**src/rtl/spi_apb_sequencer.sv**
```systemverilog
// spi_apb_sequencer: APB master that initialises a CoreSPI instance and then runs
// SPI transactions for NREQ fabric requesters under round-robin arbitration.
// For each granted request it selects the slave, streams len bytes (TXDATA write,
// wait for SPIRXAVAIL, RXDATA read), then deselects the slave.
//
// Ports
//   PCLK, PRESET      clock and synchronous active-high reset
//   req_valid/ready   per-requester request and one-cycle grant pulse
//   req_ss, req_len   slave index and byte count, sampled on grant (len 0 -> 1)
//   tx_data, tx_ack   per-requester TX byte and consume pulse
//   rx_data, rx_valid received byte (shared) and per-requester valid pulse
//   done, err, busy   completion pulse, abort flag with done, activity
//   M_P*              APB master port towards CoreSPI
//   SPIRXAVAIL        CoreSPI RX FIFO not empty
module spi_apb_sequencer #(
    parameter int unsigned NREQ        = 2,
    parameter logic [6:0]  ADDR_CTRL   = 7'h00,
    parameter logic [6:0]  ADDR_RXDATA = 7'h08,
    parameter logic [6:0]  ADDR_TXDATA = 7'h0C,
    parameter logic [6:0]  ADDR_SSEL   = 7'h24,
    parameter logic [7:0]  CTRL_INIT   = 8'h03,
    parameter int unsigned TIMEOUT_CYC = 1024
) (
    input  logic              PCLK,
    input  logic              PRESET,
    input  logic [NREQ-1:0]   req_valid,
    output logic [NREQ-1:0]   req_ready,
    input  logic [3*NREQ-1:0] req_ss,
    input  logic [8*NREQ-1:0] req_len,
    input  logic [8*NREQ-1:0] tx_data,
    output logic [NREQ-1:0]   tx_ack,
    output logic [7:0]        rx_data,
    output logic [NREQ-1:0]   rx_valid,
    output logic [NREQ-1:0]   done,
    output logic              err,
    output logic              busy,
    output logic [6:0]        M_PADDR,
    output logic              M_PSEL,
    output logic              M_PENABLE,
    output logic              M_PWRITE,
    output logic [7:0]        M_PWDATA,
    input  logic [7:0]        M_PRDATA,
    input  logic              M_PREADY,
    input  logic              M_PSLVERR,
    input  logic              SPIRXAVAIL
);

    localparam int unsigned IW = (NREQ > 2) ? 2 : 1;
    localparam int unsigned TW = $clog2(TIMEOUT_CYC + 1);

    typedef enum logic [3:0] {
        StInitCtrl, StInitSsel, StIdle, StSel, StTx, StWaitRx, StRx, StDesel, StDone
    } state_e;

    state_e          state_q, state_d;
    logic            phase_q, phase_d;   // 0: APB setup cycle, 1: APB access cycle(s)
    logic [IW-1:0]   idx_q, idx_d;
    logic [IW-1:0]   rr_q, rr_d;
    logic [2:0]      ss_q, ss_d;
    logic [7:0]      cnt_q, cnt_d;
    logic [TW-1:0]   tmo_q, tmo_d;
    logic            abort_q, abort_d;

    logic            gnt_found;
    logic [IW-1:0]   gnt_idx;
    logic [IW-1:0]   pos;
    logic [7:0]      gnt_len;
    logic            acc_done;

    // Round-robin search starting at rr_q.
    always_comb begin
        gnt_found = 1'b0;
        gnt_idx   = '0;
        pos       = '0;
        for (int k = 0; k < int'(NREQ); k++) begin
            pos = IW'((int'(rr_q) + k) % int'(NREQ));
            if (!gnt_found && req_valid[pos]) begin
                gnt_found = 1'b1;
                gnt_idx   = pos;
            end
        end
    end

    assign gnt_len  = req_len[8*int'(gnt_idx) +: 8];
    // Only meaningful in APB states; phase_q is held low everywhere else.
    assign acc_done = phase_q & M_PREADY;

    always_comb begin
        state_d   = state_q;
        idx_d     = idx_q;
        rr_d      = rr_q;
        ss_d      = ss_q;
        cnt_d     = cnt_q;
        tmo_d     = tmo_q;
        abort_d   = abort_q;
        M_PSEL    = 1'b0;
        M_PWRITE  = 1'b0;
        M_PADDR   = '0;
        M_PWDATA  = '0;
        req_ready = '0;
        tx_ack    = '0;
        rx_valid  = '0;
        rx_data   = '0;
        done      = '0;
        err       = 1'b0;

        unique case (state_q)
            StInitCtrl: begin
                M_PSEL   = 1'b1;
                M_PWRITE = 1'b1;
                M_PADDR  = ADDR_CTRL;
                M_PWDATA = CTRL_INIT;
                if (acc_done) state_d = StInitSsel;
            end
            StInitSsel: begin
                M_PSEL   = 1'b1;
                M_PWRITE = 1'b1;
                M_PADDR  = ADDR_SSEL;
                if (acc_done) state_d = StIdle;
            end
            StIdle: begin
                if (gnt_found) begin
                    req_ready[gnt_idx] = 1'b1;
                    idx_d   = gnt_idx;
                    ss_d    = req_ss[3*int'(gnt_idx) +: 3];
                    cnt_d   = (gnt_len == 8'd0) ? 8'd1 : gnt_len;
                    abort_d = 1'b0;
                    state_d = StSel;
                end
            end
            StSel: begin
                M_PSEL   = 1'b1;
                M_PWRITE = 1'b1;
                M_PADDR  = ADDR_SSEL;
                M_PWDATA = 8'h01 << ss_q;
                if (acc_done) begin
                    if (M_PSLVERR) begin
                        abort_d = 1'b1;
                        state_d = StDesel;
                    end else begin
                        state_d = StTx;
                    end
                end
            end
            StTx: begin
                M_PSEL   = 1'b1;
                M_PWRITE = 1'b1;
                M_PADDR  = ADDR_TXDATA;
                M_PWDATA = tx_data[8*int'(idx_q) +: 8];
                if (acc_done) begin
                    tx_ack[idx_q] = 1'b1;
                    tmo_d         = '0;
                    if (M_PSLVERR) begin
                        abort_d = 1'b1;
                        state_d = StDesel;
                    end else begin
                        state_d = StWaitRx;
                    end
                end
            end
            StWaitRx: begin
                if (SPIRXAVAIL) begin
                    state_d = StRx;
                end else if (tmo_q == TW'(TIMEOUT_CYC)) begin
                    abort_d = 1'b1;
                    state_d = StDesel;
                end else begin
                    tmo_d = tmo_q + 1'b1;
                end
            end
            StRx: begin
                M_PSEL  = 1'b1;
                M_PADDR = ADDR_RXDATA;
                if (acc_done) begin
                    if (M_PSLVERR) begin
                        abort_d = 1'b1;
                        state_d = StDesel;
                    end else begin
                        rx_valid[idx_q] = 1'b1;
                        rx_data         = M_PRDATA;
                        cnt_d           = cnt_q - 8'd1;
                        state_d         = (cnt_q == 8'd1) ? StDesel : StTx;
                    end
                end
            end
            StDesel: begin
                M_PSEL   = 1'b1;
                M_PWRITE = 1'b1;
                M_PADDR  = ADDR_SSEL;
                if (acc_done) state_d = StDone;
            end
            StDone: begin
                done[idx_q] = 1'b1;
                err         = abort_q;
                abort_d     = 1'b0;
                rr_d        = (idx_q == IW'(NREQ - 1)) ? '0 : idx_q + 1'b1;
                state_d     = StIdle;
            end
            default: state_d = StInitCtrl;
        endcase

        // Setup cycle always advances to access; access holds until PREADY.
        phase_d   = M_PSEL & (~phase_q | ~M_PREADY);
        M_PENABLE = M_PSEL & phase_q;

        // Outputs read as idle the whole time reset is applied.
        if (PRESET) begin
            M_PSEL    = 1'b0;
            M_PENABLE = 1'b0;
            M_PWRITE  = 1'b0;
            M_PADDR   = '0;
            M_PWDATA  = '0;
            req_ready = '0;
            tx_ack    = '0;
            rx_valid  = '0;
            rx_data   = '0;
            done      = '0;
            err       = 1'b0;
        end
    end

    assign busy = (state_q != StIdle) | gnt_found;

    always_ff @(posedge PCLK) begin
        if (PRESET) begin
            state_q <= StInitCtrl;
            phase_q <= 1'b0;
            idx_q   <= '0;
            rr_q    <= '0;
            ss_q    <= '0;
            cnt_q   <= '0;
            tmo_q   <= '0;
            abort_q <= 1'b0;
        end else begin
            state_q <= state_d;
            phase_q <= phase_d;
            idx_q   <= idx_d;
            rr_q    <= rr_d;
            ss_q    <= ss_d;
            cnt_q   <= cnt_d;
            tmo_q   <= tmo_d;
            abort_q <= abort_d;
        end
    end

endmodule

```
**config.mk**
```make
export PLATFORM = ihp-sg13g2
export DESIGN_NAME = spi_apb_sequencer
export DESIGN_NICKNAME = d
export VERILOG_FILES = /design/src/rtl/spi_apb_sequencer.sv
export SDC_FILE = /design/constraint.sdc
export NUM_CORES = 1
export LEC_CHECK = 0
export BUFFER_PORTS_ARGS = -buffer_cell sg13g2_buf_4
export CAP_MARGIN = 15
export CORE_ASPECT_RATIO = 0.5
export CORE_MARGIN = 24
export CORE_UTILIZATION = 58
export CTS_CLUSTER_SIZE = 4
export DETAILED_ROUTE_END_ITERATION = 8
export HOLD_SLACK_MARGIN = 0.08
export PLACE_DENSITY = 0.93
export SETUP_SLACK_MARGIN = 0.05
export SYNTH_ARGS = -nofsm -noshare
export SYNTH_HDL_FRONTEND = slang
export SYNTH_SLANG_ARGS = --single-unit
export TNS_END_PERCENT = 50
```
**constraint.sdc**
```tcl
create_clock -name PCLK -period 3.2 [get_ports PCLK]
set_input_delay 0.48 -clock PCLK [delete_from_list [all_inputs] [get_ports PCLK]]
set_output_delay 0.48 -clock PCLK [all_outputs]
set_load 0.02 [all_outputs]
```
; ---- After elaboration in Yosys (flattened, before gate mapping)
; Index checks and enable logic that the tools add are counted.
[word_totals]
wordCells = 142
ff_bits = 30
output_inout_bits = 36
[classes]
n_shift = 4
reduce_logical = 18
n_eq_ne = 25
n_bitwise = 7
mux = 69
addsub = 4
order_cmp = 6
n_mul = 1
[op_table]
columns = operator, n
row1 = 8-bit 2-to-1 mux, 9
row2 = 4-bit 2-to-1 mux, 9
row3 = 4-bit one-hot mux with 9 select lines, 1
row4 = 11-bit 2-to-1 mux, 3
row5 = 2-bit 2-to-1 mux, 16
row6 = 16-bit by 5-bit indexed part select with 8-bit output, 2
row7 = 8-bit one-hot mux with 3 select lines, 1
row8 = 1-bit 2-to-1 mux, 23
row9 = "2-bit inequality test, second input constant", 11
row10 = 11-bit one-hot mux with 2 select lines, 1
row11 = 6-bit one-hot mux with 3 select lines, 1
row12 = "4-bit by 3-bit == test with 1-bit output, second input constant", 4
row13 = 8-bit one-hot mux with 2 select lines, 1
row14 = "11-bit by 1-bit adder with 11-bit output, second input constant", 1
row15 = "11-bit == test, second input constant", 1
row16 = "4-bit by 2-bit == test with 1-bit output, second input constant", 2
row17 = "8-bit by 1-bit == test with 1-bit output, second input constant", 1
row18 = 8-bit zero test, 1
row19 = "1-bit by 2-bit less-than comparator with 1-bit output, second input constant", 4
row20 = 4-bit AND reduction, 2
row21 = 8-bit AND reduction, 1
row22 = "1-bit by 3-bit left shift with 8-bit output, first input constant", 1
row23 = "8-bit by 1-bit subtractor with 8-bit output, second input constant", 1
row24 = 7-bit 2-to-1 mux, 1
row25 = other kinds (24), 36

; ---- Longest topological paths before layout
; Gate-level depths: netlist of the first run.
[logic_depth]
ltp_word = 13
ltp_mapped = 7

; ---- Worst setup path after synthesis of the first run
; Ideal clock, no wire load.
[synth_timing]
kind = input -> output
from = input port PRESET
to = output port rx_valid[0]
path_slack_ns = 1.355
t_arrival_ns = 1.365
n_path_buf = 2
cell_stages = 6
path_cell_list = buf_1 nor2_1 and2_1 and3_1 buf_2 nor2b_1
[synth_via]
elab_chain_cells = 1
[synth_rtl]
columns = item, line_no
row1 = from (decl), 25  ; input logic PRESET,
row2 = 2-bit 2-to-1 mux, 207  ; if (PRESET) begin
row3 = to (decl), 33  ; output logic [NREQ-1:0] rx_valid,
; Every way passes these cells.

; ---- Worst setup path in the final report of the first run
[layout_timing]
from = register state_q[0]
to = output port req_ready[0]
[layout_via]
elab_chain_cells = 3
[layout_rtl]
columns = item, line_no
row1 = from (decl), 55  ; state_e state_q, state_d;
row2 = from (signal assigned), 226  ; state_q <= StInitCtrl;
row3 = from (signal assigned), 235  ; state_q <= state_d;
row4 = 4-bit by 2-bit == test with 1-bit output, 107  ; unique case (state_q)
row5 = 2-bit 2-to-1 mux, 107
row6 = 2-bit 2-to-1 mux, 207
row7 = to (decl), 27  ; output logic [NREQ-1:0] req_ready,
; Every way passes these cells.

==> impl_metrics.env, run 1 <==
export IMPL_io_buffers=84
export IMPL_fmax_ghz=0.4768
export IMPL_drc_errors=0
export IMPL_vias=2959
export IMPL_slowest_delay_ps=310
export IMPL_post_dp_cell_area_um2=5900
export IMPL_place_hpwl_um=10860
export IMPL_yosysWarnings=1
export IMPL_synth_largest_area_cell="dfrbpq_1"
export IMPL_cp_arrival_ps=1620
export IMPL_syn_area_um2=4554
export IMPL_clkSinkCount=30
export IMPL_grt_setup_unrepaired="no"
export IMPL_synth_top_area_frac=0.3227
export IMPL_final_layout_size_suffix_gt1_frac=0.2208
export IMPL_finalInstanceArea_um2=6042
export IMPL_cts_setup_buffers=0
export IMPL_tap_cells=0
export IMPL_p_leak_nw=113.9
export IMPL_htree_levels=3
export IMPL_ys_seq_area_frac=0.3227
export IMPL_grt_pass1_vias=2884
export IMPL_cap_violations=0
export IMPL_slew_headroom=0.8607
export IMPL_core_area_um2=7103
export IMPL_final_setup_viol_count=0
export IMPL_path_buf_inv=3
export IMPL_wl_per_cell_um=27.73
export IMPL_synth_area_leaders="dfrbpq_1, a21oi_1, mux2_1"
export IMPL_synthCells=337
export IMPL_routed_wl_um=12810
export IMPL_regToRegEndpoint="cnt_q[0]$_SDFFE_PP0P_"
export IMPL_period_needed_ps=2097
export IMPL_worst_pin_slew_ps=349.3
export IMPL_syn_avg_cell_area_um2=13.51
export IMPL_drv_slew=0
export IMPL_r2r_start="state_q[0]$_SDFFE_PP0P_"
export IMPL_start_util=0.6411
export IMPL_synth_most_common_cell="dfrbpq_1"
export IMPL_nFillCells=261
export IMPL_synth_top_cells_by_count="dfrbpq_1, nor2_1, a21oi_1, nand2_1, o21ai_1"
export IMPL_path_delay_family="simple AND/OR/NAND/NOR gates"
export IMPL_root_buffer="buf_4"
export IMPL_top_level_ports=89
export IMPL_power_density_nw_per_um2=175.4
export IMPL_cp_endpoint="req_ready[0]"
export IMPL_die_area_um2=19180
export IMPL_synth_seq_cells=30
export IMPL_startpoint_type="flip-flop"
export IMPL_drv_fanout=0
export IMPL_layout_nets=515
export IMPL_peakVddDrop_mv=3.129
export IMPL_antenna_left=0
export IMPL_hold_class="reg2reg"
export IMPL_cts_resized=0
export IMPL_tns_ps=0
export IMPL_ys_flop_type="dfrbpq_1"
export IMPL_overflow=0
export IMPL_fin_crit_sh=0.6554
export IMPL_cts_tree="built"
export IMPL_status="finished, final reports clean"
export IMPL_vias_per_cell=6.405
export IMPL_clk_pin_slew_ps=40
export IMPL_syn2layout_area_growth_pct=32.67
export IMPL_fin_skew_ps=2.470
export IMPL_critPathMostFrequentCell="buf_1"
export IMPL_slowest_stage="nand3b_1"
export IMPL_insertion_delay_ps=220
export IMPL_hold_viol=0
export IMPL_grt_pass1_wl_um=19840
export IMPL_worst_r2r_cell_count=8
export IMPL_antenna_diode_count=0
export IMPL_grt_max_degree=9
export IMPL_critPathKind="reg2out"
export IMPL_crit_start="state_q[0]$_SDFFE_PP0P_"
export IMPL_numCtsBuffers=9
export IMPL_synth_distinct_cells=37
export IMPL_gp_congestion=0.5824
export IMPL_antenna_found_initial=0
export IMPL_cp_cell_sequence="buf_1 -> buf_1 -> nor2_1 -> nand3b_1 -> nor3_1 -> buf_4"
export IMPL_drtPass1Iterations=5
export IMPL_cp_max_fo=8
export IMPL_die_y_um=110.7
export IMPL_worstPathRequired_ps=2720
export IMPL_die_w_um=173.3
export IMPL_grtUsageTotal=0.08974
export IMPL_cts_hold_buf=0
export IMPL_cp_end_kind="output pin"
export IMPL_clockBufferDepth=2
export IMPL_num_rows=15
export IMPL_r2r_slack_ps=1510
export IMPL_drt_iter0_drc=281
export IMPL_cp_num_cells=6
[report_power, final]
group,total [W],internal (W),switching (W)
Combinational,0.000297,0.000129,0.000168
Clock,0.000196,0.000104,0.0000911
Sequential,0.000567,0.000545,0.0000214
[worst min-delay path: stages (launching register included)]
cell      delay [ps]
dfrbpq_1         190
o21ai_1           50
a21oi_1           50
[through the flow]
| stage | std cells | hold WS, ps | util | setup slack (ps) | power, W |
|---|---|---|---|---|---|
| 2_1_floorplan | 369 | 271.2 | - | 1355 | 0.0007740 |
| 3_3_place_gp | 451 | 301.7 | 0.8307 | 1402 | 0.0008480 |
| 3_5_place_dp | 451 | 316.8 | 0.8307 | 1342 | 0.0008588 |
| 4_1_cts | 462 | 325.8 | 0.8506 | 1150 | 0.001056 |
| 5_1_grt | 462 | 348.5 | 0.8506 | 965.7 | 0.001110 |
| 6_report | 462 | 324.9 | 0.8506 | 1103 | 0.001060 |
[worst min-delay path by stage]
stage	slack, ps	endpoint	cells after the start	start
finish	320	tmo_q[9]$_SDFFE_PP0P_	2	tmo_q[9]$_SDFFE_PP0P_
global route	350	tmo_q[9]$_SDFFE_PP0P_	2	tmo_q[9]$_SDFFE_PP0P_
CTS	330	tmo_q[9]$_SDFFE_PP0P_	2	tmo_q[9]$_SDFFE_PP0P_
detailed placement	320	tmo_q[9]$_SDFFE_PP0P_	2	tmo_q[9]$_SDFFE_PP0P_
global placement	300	tmo_q[9]$_SDFFE_PP0P_	2	tmo_q[9]$_SDFFE_PP0P_
floorplan	270	abort_q$_SDFFE_PP0P_	2	abort_q$_SDFFE_PP0P_
[kinds of logic after synthesis]
logic type                Yosys count  share of synthesized area
AOI/OAI and AO/OA                  76                     0.1725
xor gates and xnor gates            5                    0.01594
buffers and inverters              33                    0.06734
DFF                                30                     0.3227
muxes                              12                    0.04781
other                               2                   0.003187
and+or+nand+nor                   179                     0.3705
[layer usage]
layer	wire (um)	vias up	share of wire	GRT usage
Metal1	-	1425	-	-
Metal5	36	-	0.0028	0
Metal2	6841	1340	0.53	0.2411
Metal3	4949	192	0.39	0.1278
Metal4	986	2	0.077	0.005150
[placed cells by master, fill, tap and decap left out, types with 6 or more instances in the layout]
master,count
nand3b_1,6
a21o_1,9
buf_1,18
nor2_1,28
and2_1,23
tiehi,30
o21ai_1,24
a22oi_1,8
nand3_1,12
a21oi_1,26
inv_1,15
mux2_1,12
nand2_1,25
nor2b_1,11
dfrbpq_1,30
a221oi_1,9
nand2b_1,16
nor3_1,18
nor4_1,8
buf_4,93
[final cells by class]
cell class | count | area, um2 | area share
flip-flops and latches | 30 | 1470 | 0.2432
repair buffers | 102 | 1350 | 0.2234
clock inverters | 2 | 10.89 | 0.001802
multi-input cells | 272 | 2763 | 0.4574
inverters | 13 | 70.76 | 0.01171
tie cells | 34 | 246.8 | 0.04084
clock buffers | 9 | 130.6 | 0.02162
[sequential cells by signal, indices dropped and copies added, names as in the netlist]
| name | count |
|---|---|
| phase_q | 1 |
| rr_q | 1 |
| tmo_q | 11 |
| state_q | 4 |
| idx_q | 1 |
| cnt_q | 8 |
| abort_q | 1 |
| ss_q | 3 |
Note: power is estimated with default switching activity, not from simulation.
==> run 2: changes to the inputs <==
--- a/config.mk
+++ b/config.mk
@@ -9,11 +9,11 @@
 export CAP_MARGIN = 15
 export CORE_ASPECT_RATIO = 0.5
 export CORE_MARGIN = 24
-export CORE_UTILIZATION = 58
+export CORE_UTILIZATION = 48
 export CTS_CLUSTER_SIZE = 4
 export DETAILED_ROUTE_END_ITERATION = 8
 export HOLD_SLACK_MARGIN = 0.08
-export PLACE_DENSITY = 0.93
+export PLACE_DENSITY = 0.83
 export SETUP_SLACK_MARGIN = 0.05
 export SYNTH_ARGS = -nofsm -noshare
 export SYNTH_HDL_FRONTEND = slang
==> constraint.sdc (replaced) <==
create_clock -name PCLK -period 1.9 [get_ports PCLK]
set_input_delay 0.285 -clock PCLK [delete_from_list [all_inputs] [get_ports PCLK]]
set_output_delay 0.285 -clock PCLK [all_outputs]
set_load 0.02 [all_outputs]
==> impl_metrics.env, run 2 (synthesis results as in run 1) <==
export IMPL_grt_pass1_wl_um=19270
export IMPL_r2r_start="state_q[1]$_SDFFE_PP0P_"
export IMPL_final_common_cell="buf_4"
export IMPL_worstPathRequired_ps=1620
export IMPL_tap_cells=0
export IMPL_cp_max_fo=8
export IMPL_cts_hold_buf=0
export IMPL_fmax_ghz=0.5734
export IMPL_hold_viol=0
export IMPL_die_w_um=185.8
export IMPL_wl_metal3_um=4851
export IMPL_top_register="tmo_q"
export IMPL_overflow=0
export IMPL_metal2_length_um=6976
export IMPL_cp_cell_sequence="buf_1 -> nor2_1 -> and2_1 -> and3_1 -> buf_1 -> and2_1 -> buf_4"
export IMPL_antenna_found_initial=0
export IMPL_grt_max_degree=9
export IMPL_antenna_left=0
export IMPL_core_area_um2=8822
export IMPL_start_util=0.5162
export IMPL_grt_pass1_vias=2789
export IMPL_drv_fanout=0
export IMPL_cp_arrival_ps=1460
export IMPL_worst_r2r_cell_count=7
export IMPL_grtUsageTotal=0.07832
export IMPL_die_y_um=116.9
export IMPL_final_setup_viol_count=0
export IMPL_fin_crit_sh=0.9179
export IMPL_path_delay_family="simple AND/OR/NAND/NOR gates"
export IMPL_largest_register_ffs=11
export IMPL_gp_congestion=0.5643
export IMPL_io_buffers=84
export IMPL_clockBufferDepth=2
export IMPL_num_rows=17
export IMPL_power_w=0.001794
export IMPL_cap_violations=0
export IMPL_layout_common_cells="buf_4, dfrbpq_1, tiehi, nor2_1, a21oi_1"
export IMPL_htree_levels=3
export IMPL_regToRegEndpoint="cnt_q[4]$_SDFFE_PP0P_"
export IMPL_status="finished, final reports clean"
export IMPL_slowest_delay_ps=230
export IMPL_critPathKind="reg2out"
export IMPL_r2r_slack_ps=410
export IMPL_drtPass1Iterations=4
export IMPL_startpoint_type="flip-flop"
export IMPL_slew_headroom=0.8574
export IMPL_reg_top3="tmo_q: 11 flops, cnt_q: 8 flops, state_q: 4 flops"
export IMPL_drc_errors=0
export IMPL_finalInstanceArea_um2=6084
export IMPL_wl_per_cell_um=26.99
export IMPL_power_density_nw_per_um2=294.9
export IMPL_die_area_um2=21710
export IMPL_p_leak_nw=209.6
export IMPL_final_layout_size_suffix_gt1_frac=0.2253
export IMPL_post_dp_cell_area_um2=5908
export IMPL_root_buffer="buf_4"
export IMPL_antenna_diode_count=0
export IMPL_worstHoldStart="req_ss[0]"
export IMPL_period_needed_ps=1744
export IMPL_grt_setup_unrepaired="no"
export IMPL_slowest_stage="dfrbpq_1"
export IMPL_tns_ps=0
export IMPL_cts_tree="built"
export IMPL_min_to="ss_q[0]$_SDFFE_PP0P_"
export IMPL_syn2layout_area_growth_pct=33.59
export IMPL_top_level_ports=89
export IMPL_drt_iter0_drc=288
export IMPL_clkSinkCount=30
export IMPL_vias=2901
export IMPL_min_path_cells=3
export IMPL_path_buf_inv=3
export IMPL_place_hpwl_um=10520
export IMPL_drv_slew=0
export IMPL_clk_pin_slew_ps=40
export IMPL_routed_wl_um=12580
export IMPL_top_layer_used="Metal5"
export IMPL_numCtsBuffers=9
export IMPL_layout_nets=519
export IMPL_insertion_delay_ps=220
export IMPL_vias_per_cell=6.225
export IMPL_wl_metal4_um=739
export IMPL_worst_pin_slew_ps=357.5
export IMPL_hold_class="in2reg"
export IMPL_cp_end_kind="output pin"
export IMPL_peakVddDrop_mv=4.544
export IMPL_fin_skew_ps=6.420
==> run 2: cell types whose count changed in the layout (fill, tap and decap cells not counted), sizes merged <==
cell	change
buf	+4
==> run 2: final cells by class <==
type / instances / area [um2]
multi-input combinational: 272 / 2774
fill: 447 / 2738
sequential: 30 / 1470
timing repair buffer: 106 / 1381
tie: 34 / 246.8
clock buffer: 9 / 130.6
inverter: 13 / 70.76
clock inverter: 2 / 10.89
==> run 2: metrics by stage <==
| step | setup slack [ps] | utilization | std cells | hold WS (ps) |
|---|---|---|---|---|
| after global placement | 443.1 | 0.6697 | 452 | 284.8 |
| after detailed placement | 380.9 | 0.6697 | 452 | 287.4 |
| after floorplan | 445.5 | - | 369 | 271.2 |
| after global routing | 44.09 | 0.6896 | 466 | 235.1 |
| after CTS | 109.7 | 0.6857 | 463 | 237.6 |
| final | 156.0 | 0.6896 | 466 | 244.4 |
==> run 2: routing by layer <==
layer	vias up	GRT usage
Metal3	138	0.1095
Metal1	1434	-
Metal2	1327	0.2122
Metal4	2	0.003064
Metal5	-	0
==> run 2: how the worst max path moves through the flow <==
stage | slack, ps | from | cells past startpoint | endpoint
finish | 160 | state_q[3]$_SDFFE_PP0P_ | 7 | rx_data[4]
global route | 40 | state_q[2]$_SDFFE_PP0P_ | 7 | M_PWDATA[5]
CTS | 110 | state_q[2]$_SDFFE_PP0P_ | 7 | M_PWDATA[5]
detailed placement | 380 | state_q[2]$_SDFFE_PP0P_ | 6 | rx_data[4]
global placement | 440 | state_q[1]$_SDFFE_PP0P_ | 5 | req_ready[0]
floorplan | 450 | PRESET | 6 | rx_valid[0]
==> run 2: worst register-to-register path: stages, from the launching register on <==
cell and delay (ps):
dfrbpq_1 250, buf_1 180, nand2b_2 160, nor3_2 250
buf_1 180, nor2_1 90, a221oi_1 210, nor2_1 60
==> run 2: repair_timing <==
action	CTS	global route
endpoints found under the setup margin	0	11
setup buffers	0	3
gates resized for setup	0	2
==> run 2: where the power goes <==
group,internal (W),switching (W)
registers,0.000918,0.0000368
clock network,0.000176,0.000164
logic,0.000222,0.000276
==> run 3: changes to the inputs <==
--- a/config.mk
+++ b/config.mk
@@ -13,7 +13,7 @@
 export CTS_CLUSTER_SIZE = 4
 export DETAILED_ROUTE_END_ITERATION = 8
 export HOLD_SLACK_MARGIN = 0.08
-export PLACE_DENSITY = 0.83
+export PLACE_DENSITY = 0.85
 export SETUP_SLACK_MARGIN = 0.05
 export SYNTH_ARGS = -nofsm -noshare
 export SYNTH_HDL_FRONTEND = slang
==> impl_metrics.env, run 3 (synthesis results as in run 1) <==
export IMPL_slowest_stage="nand3b_1"
export IMPL_cp_cell_sequence="buf_1 -> nor2_1 -> nand3b_1 -> nor3_1 -> buf_4"
export IMPL_grtUsageTotal=0.07597
export IMPL_wl_metal4_um=636
export IMPL_grt_setup_unrepaired="no"
export IMPL_p_leak_nw=212.5
export IMPL_critPathKind="reg2out"
export IMPL_cp_max_fo=8
export IMPL_dp_cells=450
export IMPL_io_buffers=84
export IMPL_die_area_um2=21710
export IMPL_vias_per_cell=6.189
export IMPL_regToRegEndpoint="cnt_q[4]$_SDFFE_PP0P_"
export IMPL_cap_violations=0
export IMPL_start_util=0.5162
export IMPL_power_w=0.001774
export IMPL_worst_r2r_cell_count=7
export IMPL_wl_per_cell_um=26.88
export IMPL_hold_class="in2reg"
export IMPL_num_rows=17
export IMPL_top_level_ports=89
export IMPL_reg_top3="tmo_q: 11 flops, cnt_q: 8 flops, state_q: 4 flops"
export IMPL_worstPathRequired_ps=1620
export IMPL_drv_slew=0
export IMPL_power_density_nw_per_um2=293.7
export IMPL_final_common_cell="buf_4"
export IMPL_peakVddDrop_mv=4.799
export IMPL_layout_common_cells="buf_4, dfrbpq_1, tiehi, nor2_1, a21oi_1"
export IMPL_fin_util=0.6849
export IMPL_cp_arrival_ps=1440
export IMPL_min_path_cells=3
export IMPL_root_buffer="buf_4"
export IMPL_r2r_slack_ps=380
export IMPL_die_w_um=185.8
export IMPL_metal2_length_um=7077
export IMPL_nFillCells=450
export IMPL_fmax_ghz=0.5805
export IMPL_final_layout_size_suffix_gt1_frac=0.2234
export IMPL_top_register="tmo_q"
export IMPL_status="finished, final reports clean"
export IMPL_slowest_delay_ps=300
export IMPL_overflow=0
export IMPL_cts_tree="built"
export IMPL_cp_end_kind="output pin"
export IMPL_tns_ps=0
export IMPL_grt_pass1_vias=2788
export IMPL_multi_input_area_um2=2771
export IMPL_place_hpwl_um=10650
export IMPL_grt_max_degree=9
export IMPL_slew_headroom=0.8520
export IMPL_die_y_um=116.9
export IMPL_path_delay_family="simple AND/OR/NAND/NOR gates"
export IMPL_drv_fanout=0
export IMPL_drt_iter0_drc=222
export IMPL_layout_nets=514
export IMPL_antenna_left=0
export IMPL_drtPass1Iterations=4
export IMPL_fin_skew_ps=5.537
export IMPL_vias=2853
export IMPL_wl_metal3_um=4648
export IMPL_insertion_delay_ps=210
export IMPL_numCtsBuffers=9
export IMPL_worstHoldStart="req_ss[0]"
export IMPL_drc_errors=0
export IMPL_syn2layout_area_growth_pct=32.67
export IMPL_finalNonFillerCells=461
export IMPL_clk_pin_slew_ps=40
export IMPL_hold_viol=0
export IMPL_cts_setup_buffers=0
export IMPL_final_setup_viol_count=0
export IMPL_clkSinkCount=30
export IMPL_clockBufferDepth=2
export IMPL_gp_congestion=0.5660
export IMPL_fin_crit_sh=0.9067
export IMPL_period_needed_ps=1723
export IMPL_min_to="ss_q[0]$_SDFFE_PP0P_"
export IMPL_htree_levels=3
export IMPL_antenna_diode_count=0
export IMPL_startpoint_type="flip-flop"
export IMPL_routed_wl_um=12390
export IMPL_path_buf_inv=2
export IMPL_r2r_start="state_q[0]$_SDFFE_PP0P_"
export IMPL_largest_register_ffs=11
export IMPL_top_layer_used="Metal5"
export IMPL_grt_pass1_wl_um=18970
export IMPL_antenna_found_initial=0
export IMPL_seq_area_um2=1470
export IMPL_core_area_um2=8822
export IMPL_tap_cells=0
export IMPL_worst_pin_slew_ps=371.1
run 3: cell types whose count changed in the layout (fill, tap and decap cells not counted):
cell,before,now
buf_1,21,17
nor2b_1,10,11
buf_2,1,0
nor2b_2,2,1
run 3: final cells by class:
type,instances,area share
Clock buffer,9,0.02162
Timing Repair Buffer,101,0.2222
Tie cell,34,0.04084
Inverter,13,0.01171
Sequential cell,30,0.2432
Clock inverter,2,0.001802
Multi-Input combinational cell,272,0.4586
run 3: how the worst max path moves through the flow:
| stage | from | endpoint | depth (start not counted) |
|---|---|---|---|
| after global routing | state_q[0]$_SDFFE_PP0P_ | M_PWDATA[7] | 6 |
| after global placement | state_q[0]$_SDFFE_PP0P_ | M_PWDATA[5] | 7 |
| final | state_q[2]$_SDFFE_PP0P_ | req_ready[0] | 5 |
| after floorplan | PRESET | rx_valid[0] | 6 |
| after detailed placement | state_q[0]$_SDFFE_PP0P_ | M_PWDATA[5] | 7 |
| after CTS | state_q[0]$_SDFFE_PP0P_ | M_PWDATA[5] | 7 |
run 3: power by group:
part	switching (W)	internal (W)
combinational	0.000270	0.000218
sequential	0.0000415	0.000919
clock	0.000151	0.000176
run 3: through the flow:
stage / setup WS (ps) / hold slack [ps] / cell area [um2]
final: 177.3 / 255.7 / 6042
after global routing: 68.08 / 250.3 / 6042
after CTS: 162.0 / 250.2 / 6035
after detailed placement: 411.6 / 298.5 / 5893
after global placement: 476.9 / 285.6 / 5893
after floorplan: 445.5 / 271.2 / 4786
run 3: routing by layer:
metal   vias up  track usage
Metal5        -            0
Metal4        2     0.001225
Metal3      123       0.1064
Metal2     1303       0.2073
Metal1     1425            -
run 3: worst reg2reg max path, stage by stage (launching register included):
cell      delay [ps]
dfrbpq_1         240
buf_1            120
buf_1            140
nand2b_1         180
nor3_1           350
nor2_1           150
a221oi_1         190
nor2_1            50
run 3: repair_timing:
item,4_1_cts,5_1_grt
endpoints found under the setup margin,0,2
resized for setup,0,1
hold buffers,0,0
